File: config.mk
export PLATFORM = asap7
export DESIGN_NAME = biphase_link_ctrl
export DESIGN_NICKNAME = d
export VERILOG_FILES = /design/src/rtl/biphase_pkg.sv /design/src/rtl/biphase_word_hold.sv /design/src/rtl/biphase_link_ctrl.sv
export SDC_FILE = /design/constraint.sdc
export NUM_CORES = 1
export LEC_CHECK = 0
export BUFFER_PORTS_ARGS = -buffer_cell BUFx2_ASAP7_75t_R
export CAP_MARGIN = 20
export CORE_MARGIN = 3
export CORE_UTILIZATION = 52
export CORNER = BC
export DETAILED_ROUTE_END_ITERATION = 12
export PLACE_DENSITY_LB_ADDON = 0.25
export SLEW_MARGIN = 30
export SYNTH_ARGS = -nofsm -noshare
export SYNTH_HDL_FRONTEND = slang
export SYNTH_SLANG_ARGS = --single-unit
File: constraint.sdc
# times in ps, capacitances in fF
create_clock -name clk -period 242 [get_ports clk]
set_input_delay 24.2 -clock clk [delete_from_list [all_inputs] [get_ports clk]]
set_output_delay 24.2 -clock clk [all_outputs]
set_load 1 [all_outputs]
File: src/rtl/biphase_pkg.sv
// biphase_pkg: shared state type, default parameters and saturating increment for the biphase link controller
package biphase_pkg;

    localparam int DEF_WORD_BITS     = 8;
    localparam int DEF_IDLE_BITS     = 4;
    localparam int DEF_MAX_ERRORS    = 3;
    localparam int DEF_RESYNC_CYCLES = 16;
    localparam int DEF_STAT_WIDTH    = 16;

    // START_WAIT is part of the link_up set but no transition enters it
    typedef enum logic [2:0] {
        ST_HUNT,
        ST_IDLE,
        ST_START_WAIT,
        ST_DATA,
        ST_STOP,
        ST_RESYNC
    } link_state_t;

    function automatic logic [31:0] sat_inc(input logic [31:0] v, input logic [31:0] max);
        return (v >= max) ? v : v + 32'd1;
    endfunction

endpackage

File: src/rtl/biphase_word_hold.sv
// biphase_word_hold: one-entry valid/ready holding register with overrun detection
// Ports:
//   clk, rst_n          clock, asynchronous active-low reset
//   good_i, data_i      a completed word is offered this cycle
//   ready_i             consumer accepts the held word
//   data_o, valid_o     held word and its valid flag (registered)
//   overrun_o           sticky: a word was dropped because the register was full
//   drop_o              one-cycle pulse when a word is dropped
module biphase_word_hold #(
    parameter int WORD_BITS = 8
) (
    input  logic                 clk,
    input  logic                 rst_n,
    input  logic                 good_i,
    input  logic [WORD_BITS-1:0] data_i,
    input  logic                 ready_i,
    output logic [WORD_BITS-1:0] data_o,
    output logic                 valid_o,
    output logic                 overrun_o,
    output logic                 drop_o
);

    logic                 load;
    logic                 valid_q, valid_d;
    logic                 ovr_q;
    logic [WORD_BITS-1:0] data_q;

    assign load    = good_i && (!valid_q || ready_i);
    assign drop_o  = good_i && valid_q && !ready_i;
    assign valid_d = load || (valid_q && !ready_i);

    always_ff @(posedge clk or negedge rst_n) begin
        if (!rst_n) begin
            data_q  <= '0;
            valid_q <= 1'b0;
            ovr_q   <= 1'b0;
        end else begin
            if (load) data_q <= data_i;
            valid_q <= valid_d;
            ovr_q   <= ovr_q || drop_o;
        end
    end

    assign data_o    = data_q;
    assign valid_o   = valid_q;
    assign overrun_o = ovr_q;

endmodule

File: src/rtl/biphase_link_ctrl.sv
// biphase_link_ctrl: frames decoder NRZ bits into start/data/stop words, tracks link health, sequences resync
// Build option: define BIPHASE_LINK_STATS_EN to include the saturating statistics counters.
// Ports:
//   clk, rst_n                       clock, asynchronous active-low reset
//   bit_valid, bit_data              decoder bit strobe and NRZ value
//   framing_error, glitch_ignored    decoder error / glitch strobes
//   dec_rst                          decoder reset request during resync
//   link_up                          link is framed (IDLE/START_WAIT/DATA/STOP)
//   word_data, word_valid, word_ready  holding-register handshake
//   overrun                          sticky dropped-word flag
//   cnt_words, cnt_ferr, cnt_glitch, cnt_overrun  statistics (0 when stats are compiled out)
module biphase_link_ctrl
    import biphase_pkg::*;
#(
    parameter int WORD_BITS     = DEF_WORD_BITS,
    parameter int IDLE_BITS     = DEF_IDLE_BITS,
    parameter int MAX_ERRORS    = DEF_MAX_ERRORS,
    parameter int RESYNC_CYCLES = DEF_RESYNC_CYCLES,
    parameter int STAT_WIDTH    = DEF_STAT_WIDTH
) (
    input  logic                  clk,
    input  logic                  rst_n,
    input  logic                  bit_valid,
    input  logic                  bit_data,
    input  logic                  framing_error,
    input  logic                  glitch_ignored,
    output logic                  dec_rst,
    output logic                  link_up,
    output logic [WORD_BITS-1:0]  word_data,
    output logic                  word_valid,
    input  logic                  word_ready,
    output logic                  overrun,
    output logic [STAT_WIDTH-1:0] cnt_words,
    output logic [STAT_WIDTH-1:0] cnt_ferr,
    output logic [STAT_WIDTH-1:0] cnt_glitch,
    output logic [STAT_WIDTH-1:0] cnt_overrun
);

    localparam int BW = $clog2(WORD_BITS);
    localparam int IW = $clog2(IDLE_BITS + 1);
    localparam int EW = $clog2(MAX_ERRORS + 1);
    localparam int RW = $clog2(RESYNC_CYCLES);

    link_state_t          state_q, state_d;
    logic [IW-1:0]        idle_q, idle_d;
    logic [BW-1:0]        idx_q, idx_d;
    logic [EW-1:0]        err_q, err_d, err_inc;
    logic [RW-1:0]        rs_q, rs_d;
    logic [WORD_BITS-1:0] sh_q, sh_d;
    logic                 link_q, dec_rst_q;
    logic                 good, ferr, drop;

    always_comb begin
        state_d = state_q;
        idle_d  = idle_q;
        idx_d   = idx_q;
        err_d   = err_q;
        rs_d    = rs_q;
        sh_d    = sh_q;
        good    = 1'b0;
        ferr    = 1'b0;
        err_inc = EW'(sat_inc(32'(err_q), MAX_ERRORS));
        if (state_q == ST_RESYNC) begin
            rs_d = rs_q + 1'b1;
            if (rs_q == RW'(RESYNC_CYCLES - 1)) begin
                state_d = ST_HUNT;
                rs_d    = '0;
                err_d   = '0;
            end
        // An explicit error or a bad stop bit; an error beats a coincident bit
        end else if (framing_error || (state_q == ST_STOP && bit_valid && !bit_data)) begin
            ferr    = 1'b1;
            idle_d  = '0;
            rs_d    = '0;
            err_d   = err_inc;
            state_d = (err_inc == EW'(MAX_ERRORS)) ? ST_RESYNC : ST_HUNT;
        end else if (bit_valid) begin
            case (state_q)
                ST_HUNT: begin
                    idle_d = bit_data ? idle_q + 1'b1 : '0;
                    if (bit_data && idle_q == IW'(IDLE_BITS - 1)) state_d = ST_IDLE;
                end
                ST_IDLE: begin
                    if (!bit_data) begin
                        state_d = ST_DATA;
                        idx_d   = '0;
                    end
                end
                ST_DATA: begin
                    sh_d[idx_q] = bit_data;
                    idx_d       = idx_q + 1'b1;
                    if (idx_q == BW'(WORD_BITS - 1)) state_d = ST_STOP;
                end
                ST_STOP: begin
                    good    = 1'b1;
                    err_d   = '0;
                    state_d = ST_IDLE;
                end
                default: ;
            endcase
        end
    end

    always_ff @(posedge clk or negedge rst_n) begin
        if (!rst_n) begin
            state_q   <= ST_HUNT;
            idle_q    <= '0;
            idx_q     <= '0;
            err_q     <= '0;
            rs_q      <= '0;
            sh_q      <= '0;
            link_q    <= 1'b0;
            dec_rst_q <= 1'b0;
        end else begin
            state_q   <= state_d;
            idle_q    <= idle_d;
            idx_q     <= idx_d;
            err_q     <= err_d;
            rs_q      <= rs_d;
            sh_q      <= sh_d;
            link_q    <= state_d inside {ST_IDLE, ST_START_WAIT, ST_DATA, ST_STOP};
            dec_rst_q <= state_d == ST_RESYNC;
        end
    end

    assign link_up = link_q;
    assign dec_rst = dec_rst_q;

    biphase_word_hold #(.WORD_BITS(WORD_BITS)) u_hold (
        .clk      (clk),
        .rst_n    (rst_n),
        .good_i   (good),
        .data_i   (sh_q),
        .ready_i  (word_ready),
        .data_o   (word_data),
        .valid_o  (word_valid),
        .overrun_o(overrun),
        .drop_o   (drop)
    );

`ifdef BIPHASE_LINK_STATS_EN
    localparam logic [31:0] SMAX = 32'({STAT_WIDTH{1'b1}});

    logic [STAT_WIDTH-1:0] words_q, ferr_q, glitch_q, ovr_q;

    function automatic logic [STAT_WIDTH-1:0] bump(input logic [STAT_WIDTH-1:0] v);
        return STAT_WIDTH'(sat_inc(32'(v), SMAX));
    endfunction

    always_ff @(posedge clk or negedge rst_n) begin
        if (!rst_n) begin
            words_q  <= '0;
            ferr_q   <= '0;
            glitch_q <= '0;
            ovr_q    <= '0;
        end else begin
            if (good) words_q <= bump(words_q);
            if (ferr) ferr_q <= bump(ferr_q);
            if (glitch_ignored && state_q != ST_RESYNC) glitch_q <= bump(glitch_q);
            if (drop) ovr_q <= bump(ovr_q);
        end
    end

    assign cnt_words   = words_q;
    assign cnt_ferr    = ferr_q;
    assign cnt_glitch  = glitch_q;
    assign cnt_overrun = ovr_q;
`else
    logic unused_stats;
    assign unused_stats = ^{glitch_ignored, ferr, drop};
    assign cnt_words    = '0;
    assign cnt_ferr     = '0;
    assign cnt_glitch   = '0;
    assign cnt_overrun  = '0;
`endif

endmodule

After elaboration in Yosys (flattened, before gate mapping)
Cells that the tools add are included.
Storage, ports and cells
  bits in registers: 35
  input port bits: 7
  output and inout bits: 76
  logic and storage cells: 93
Cells by class
  $add $sub $neg: 4
  order comparisons: 3
  equal/unequal tests: 15
  multiplexer cells: 31
  bitwise gates (word level): 2
  reductions and logical operators: 27
Operators with widths (number)
  3-bit 2-to-1 mux: 13
  3-bit == test (second input constant): 5
  3-bit by 2-bit == test with 1-bit output (second input constant): 4
  2-bit 2-to-1 mux: 6
  4-bit 2-to-1 mux: 3
  3-bit one-hot mux with 4 select lines: 1
  8-bit bitwise mux: 1
  1-bit logical AND: 8
  2-bit nonzero test: 4
  3-bit by 1-bit adder with 3-bit output (second input constant): 2
  3-bit by 1-bit == test with 1-bit output (second input constant): 2
  3-bit one-hot mux with 2 select lines: 1
  3-bit AND reduction: 2
  3-bit nonzero test: 2
  1-bit 2-to-1 mux: 5
  5-bit AND reduction: 1
  4-bit by 1-bit adder with 4-bit output (second input constant): 1
  4-bit == test (second input constant): 1
  1-bit logical OR: 4
  3-bit by 4-bit < comparator with 1-bit output (second input constant): 1
  4-bit AND reduction: 1
  4-bit nonzero test: 1
  1-bit demux with 3-bit select: 1
  3-bit by 1-bit >= comparator with 1-bit output (second input constant): 1
  8 further kinds: 11

Longest topological paths before layout
  word-level depth: 9
  mapped depth: 7

Modules after synthesis
Synthesis repeated with hierarchy kept, for this count alone.
Unflattened totals
  cell total of the unflattened synthesis: 273
  area total of the unflattened synthesis: 33.578 µm²
Modules (own cells, without submodules)
  biphase_link_ctrl: times used 1, cells an instance 230, area an instance 27.148 µm², seq. area each 9.477 µm²
  biphase_word_hold: times used 1, cells an instance 43, area an instance 6.430 µm², seq. area each 3.791 µm²

Least setup slack after synthesis
Ideal clock, no wire load.
  path kind: register to register
  start point: reg state_q[0]
  end point: reg u_hold.data_q[0], in the netlist u_hold.data_o[0]
  data arrival time: 169.4 ps
  setup slack: 57.9 ps
  stages on the path, launching flop included: 7
  period minus slack after synthesis: 184.1 ps
  path through: DFFASRHQNx1 > BUFx3 > AND3x1 > AND4x1 > BUFx3 > BUFx2 > OA21x2
On the way
  word-level cells in the longest chain between the ends: 7
  elaborated cells on any way between the ends: 10
  classes of those cells: eq/ne (2); mux (4); reduce/logical (4)
RTL lines
  start: declaration: RTL line biphase_link_ctrl.sv:44  | link_state_t state_q, state_d;
  start signal: assignment: RTL line biphase_link_ctrl.sv:115  | state_q <= state_d;
  3-bit == test: RTL line biphase_link_ctrl.sv:71, biphase_link_ctrl.sv:78
  1-bit logical AND (2 in a row): RTL line biphase_link_ctrl.sv:71  | end else if (framing_error || (state_q == ST_STOP && bit_valid && !bit_data)) begin
  1-bit logical OR: RTL line biphase_link_ctrl.sv:71
  1-bit 2-to-1 mux: RTL line biphase_link_ctrl.sv:71
  1-bit 2-to-1 mux (*): RTL line biphase_link_ctrl.sv:63  | if (state_q == ST_RESYNC) begin
  1-bit logical AND (*): RTL line biphase_word_hold.sv:28  | assign load = good_i && (!valid_q || ready_i);
  end signal: assignment: RTL line biphase_word_hold.sv:38  | if (load) data_q <= data_i;
  end: declaration: RTL line biphase_word_hold.sv:26  | logic [WORD_BITS-1:0] data_q;
Mark *: on every way between the ends. The rest lies on a longest branch, timed or not.
A chain may end at the register's enable or synchronous reset.

Final worst setup path
  start point: reg state_q[2]
  end point: reg state_q[0]
On the way
  word-level cells in the longest chain between the ends: 6
  elaborated cells on any way between the ends: 12
  classes of those cells: eq/ne (4); mux (4); reduce/logical (4)
RTL lines (RTL line)
  branches (longest 5 deep; another with 3-bit one-hot mux with 4 select lines)
  3-bit 2-to-1 mux (*): biphase_link_ctrl.sv:63
  via state_d[0]: biphase_link_ctrl.sv:44
Mark *: on every way through the listed nets, which the timed path passes.

==> qor.csv <==
metric,value,unit
fin crit period,199,ps
largest net degree at the start of global routing,36,
first-pass GRT wire length,1040,um
WS Path Type,reg -> reg,
Synth Area per Inst,0.124,um2
Post-Syn Area,32.4,um2
CP Capture Type,register,
diode count,0,
crit path cell chain,INVx1 -> AND4x1 -> OA21x2 -> AO21x1 -> OR2x2,
Peak supply drop,4550,uV
Synth warnings,1,
switch share,0.376,
DR WL/cell,1.83,um
initial drt markers,49,
ANT nets after route,0,
CTS tree,done,
DIE AREA,193,um2
setup bufs post-CTS,0,
critical path required time,270,ps
DRC errors left,0,
part of the cycle the worst path needs,0.823,
Power Internal,0.000537,W
# IOs,83,
worst-path fanout max,8,
Post-synth top cells,"BUFx2 (68), DFFASRHQNx1 (35), INVx1 (29)",
Static Leak,15.3,nW
setup tns final,0,ps
asr flop ratio synth,1.00,
die width,13.9,um
synth-to-layout area growth,7.79,%
Slowest cell on crit path,DFFASRHQNx1,
# H-tree levels,2,
PD cells,24700,nW/um2
# rows,28,
worst-margin pin slew,114,ps
Critical Path Stages,5,
arrival time at the worst endpoint,227,ps
CTS buffer count,5,
synthesized flop and latch total,35,
M3 wire length,334,um
run status,"finished, final reports clean",
layout cell share with drive strength beyond 1,0.215,
# fillers,365,
CP Buf/Inv Count,1,
GPL Wtd Cong,0.501,
Clk network pwr share,0.165,
NetSw,0.000324,W
Multi-input gate area,12.1,um2
via/cell ratio,5.53,
M4 Routed Length,67,um
most frequent cell after synthesis,BUFx2,
GRT Util Overall,0.0425,
Netlist cell types,28,
CP Launch Type,register,
vias,2036,
M2 wire length,189,um
# resized after CTS,0,
Hold/Removal Path Class,in -> async,
Peak Freq,5020,MHz
CP max stage delay,65,ps
Initial Util,0.547,
clk_skew,3.56,ps
vias in the first global route,1934,
Post-DP HPWL,564,um
sequential share of the synthesized area,0.410,
CTS max path bufs,2,
Sequential Power Share,0.423,
main flop type after synthesis,DFFASRHQNx1,
input/output buffers,17,
Clock transition at path regs,25,ps
final hold violations,0,
relative max-transition margin,0.645,
hold buffer count at CTS,0,
critical path's top delay family,flip-flops,
Worst Slack Setup Final,42.9,ps
GR Overflow Total,0,
Total Routed Length,675,um
drt first pass iters,3,
CTS sink cnt,35,
nets@finish,318,
Post-Syn Instances,261,
combinational share of power,0.411,
Core Box Area,59.2,um2
post-place setup slack,45.8,ps
latest clock arrival within the worst-skew pair,38,ps
RSZ-0062 raised after global routing,false,
chip height,13.9,um
total chip power,0.000861,W
number of setup violations in the final report,0,
register area,13.3,um2
Synth top area share,0.410,
clock root cell,BUFx2,
Area contributors post-synth,"DFFASRHQNx1 (41%), BUFx2 (15%), OA21x2 (6.0%)",
R2R depth,5,
max cap viols,0,
Final Max Slew Viols,0,
Synth area leader,DFFASRHQNx1,
-- cell usage in the layout (no fill, tap or decap), drive strengths merged --
cell type,count
OA211,3
OR4,9
OAI22,3
AO211,1
OA21,19
AND2,5
NOR2,13
NAND2,17
BUF,27
AO31,1
OR3,6
INV,30
TIEHI,35
AND3,7
OR2,5
AO32,2
AOI21,1
DFFASRHQN,35
TIELO,64
XOR2,1
AO21,14
OAI21,6
AND4,8
-- registers in the layout (all words and copies together) (netlist names) --
register,flops
err_q,2
dec_rst,1
link_up,1
u_hold.overrun_o,1
u_hold.valid_o,1
rs_q,4
u_hold.data_o,8
idx_q,3
state_q,3
sh_q,8
idle_q,3
-- worst reg2reg max path, delay by kind of cell (launching register included) --
kind / cells / stage delay, ps
compound gates: 2 / 47
flops: 1 / 65
buf+inv: 1 / 33
simple gates: 2 / 45
-- power groups by stage --
stage	Sequential (W)	Clock (W)	Combinational, W
2_1_floorplan	0.000342	0	0.000357
3_3_place_gp	0.000371	0	0.000352
3_5_place_dp	0.000372	0	0.000354
4_1_cts	0.000365	0.000146	0.000356
5_1_grt	0.000371	0.000153	0.000378
6_report	0.000365	0.000142	0.000354
-- routing by layer --
layer	vias to the layer above	part of all wire	GRT usage
M1	786	-	-
M2	1047	0.28	0.0678
M3	135	0.49	0.0889
M4	68	0.099	0.0244
M5	0	0.12	0.0272
M6	0	0	0
M7	-	0	0
-- metrics by stage --
stage	instance area (um2)	cells	hold slack [ps]	util
6_report	34.9	368	1.95	0.589
5_1_grt	34.9	368	1.89	0.589
4_1_cts	34.9	368	2.13	0.589
3_5_place_dp	34.1	360	37.5	0.576
3_3_place_gp	34.1	360	37.2	0.576
2_1_floorplan	36.6	358	7.30	-
-- final timing paths --
check | slack, ps | end | from
hold / removal | 2 | u_hold.data_o[4]$_DFFE_PN0P_ | rst_n
hold reg to reg | 37 | u_hold.overrun_o$_DFF_PN0_ | u_hold.overrun_o$_DFF_PN0_
max in group asynchronous | 216 | idle_q[0]$_DFFE_PN0P_ | rst_n
min in group clk | 4 | u_hold.valid_o$_DFF_PN0_ | word_ready
setup reg to reg | 43 | state_q[0]$_DFF_PN0_ | state_q[2]$_DFF_PN0_
setup / recovery | 43 | state_q[0]$_DFF_PN0_ | state_q[2]$_DFF_PN0_
-- logic make-up (layout without fill, tap and decap cells) --
kind of cell / Yosys count / after routing / share of synthesized area
and+or+nand+nor: 70 / 70 / 0.199
AOI/OAI and AO/OA: 50 / 50 / 0.169
buffers and inverters: 103 / 57 / 0.214
other: 2 / 99 / 0.00270
xor gates and xnor gates: 1 / 1 / 0.00541
DFF: 35 / 35 / 0.410
-- final cells by class --
class / count / share of cell area
repair buffers: 20 / 0.0430
clock inverters: 1 / 0.00251
multi-input cells: 121 / 0.346
clock buffers: 7 / 0.0205
flip-flops and latches: 35 / 0.380
well taps: 56 / 0.0468
tie cells: 99 / 0.124
inverters: 29 / 0.0364
Note: power is estimated with default switching activity, not from simulation.
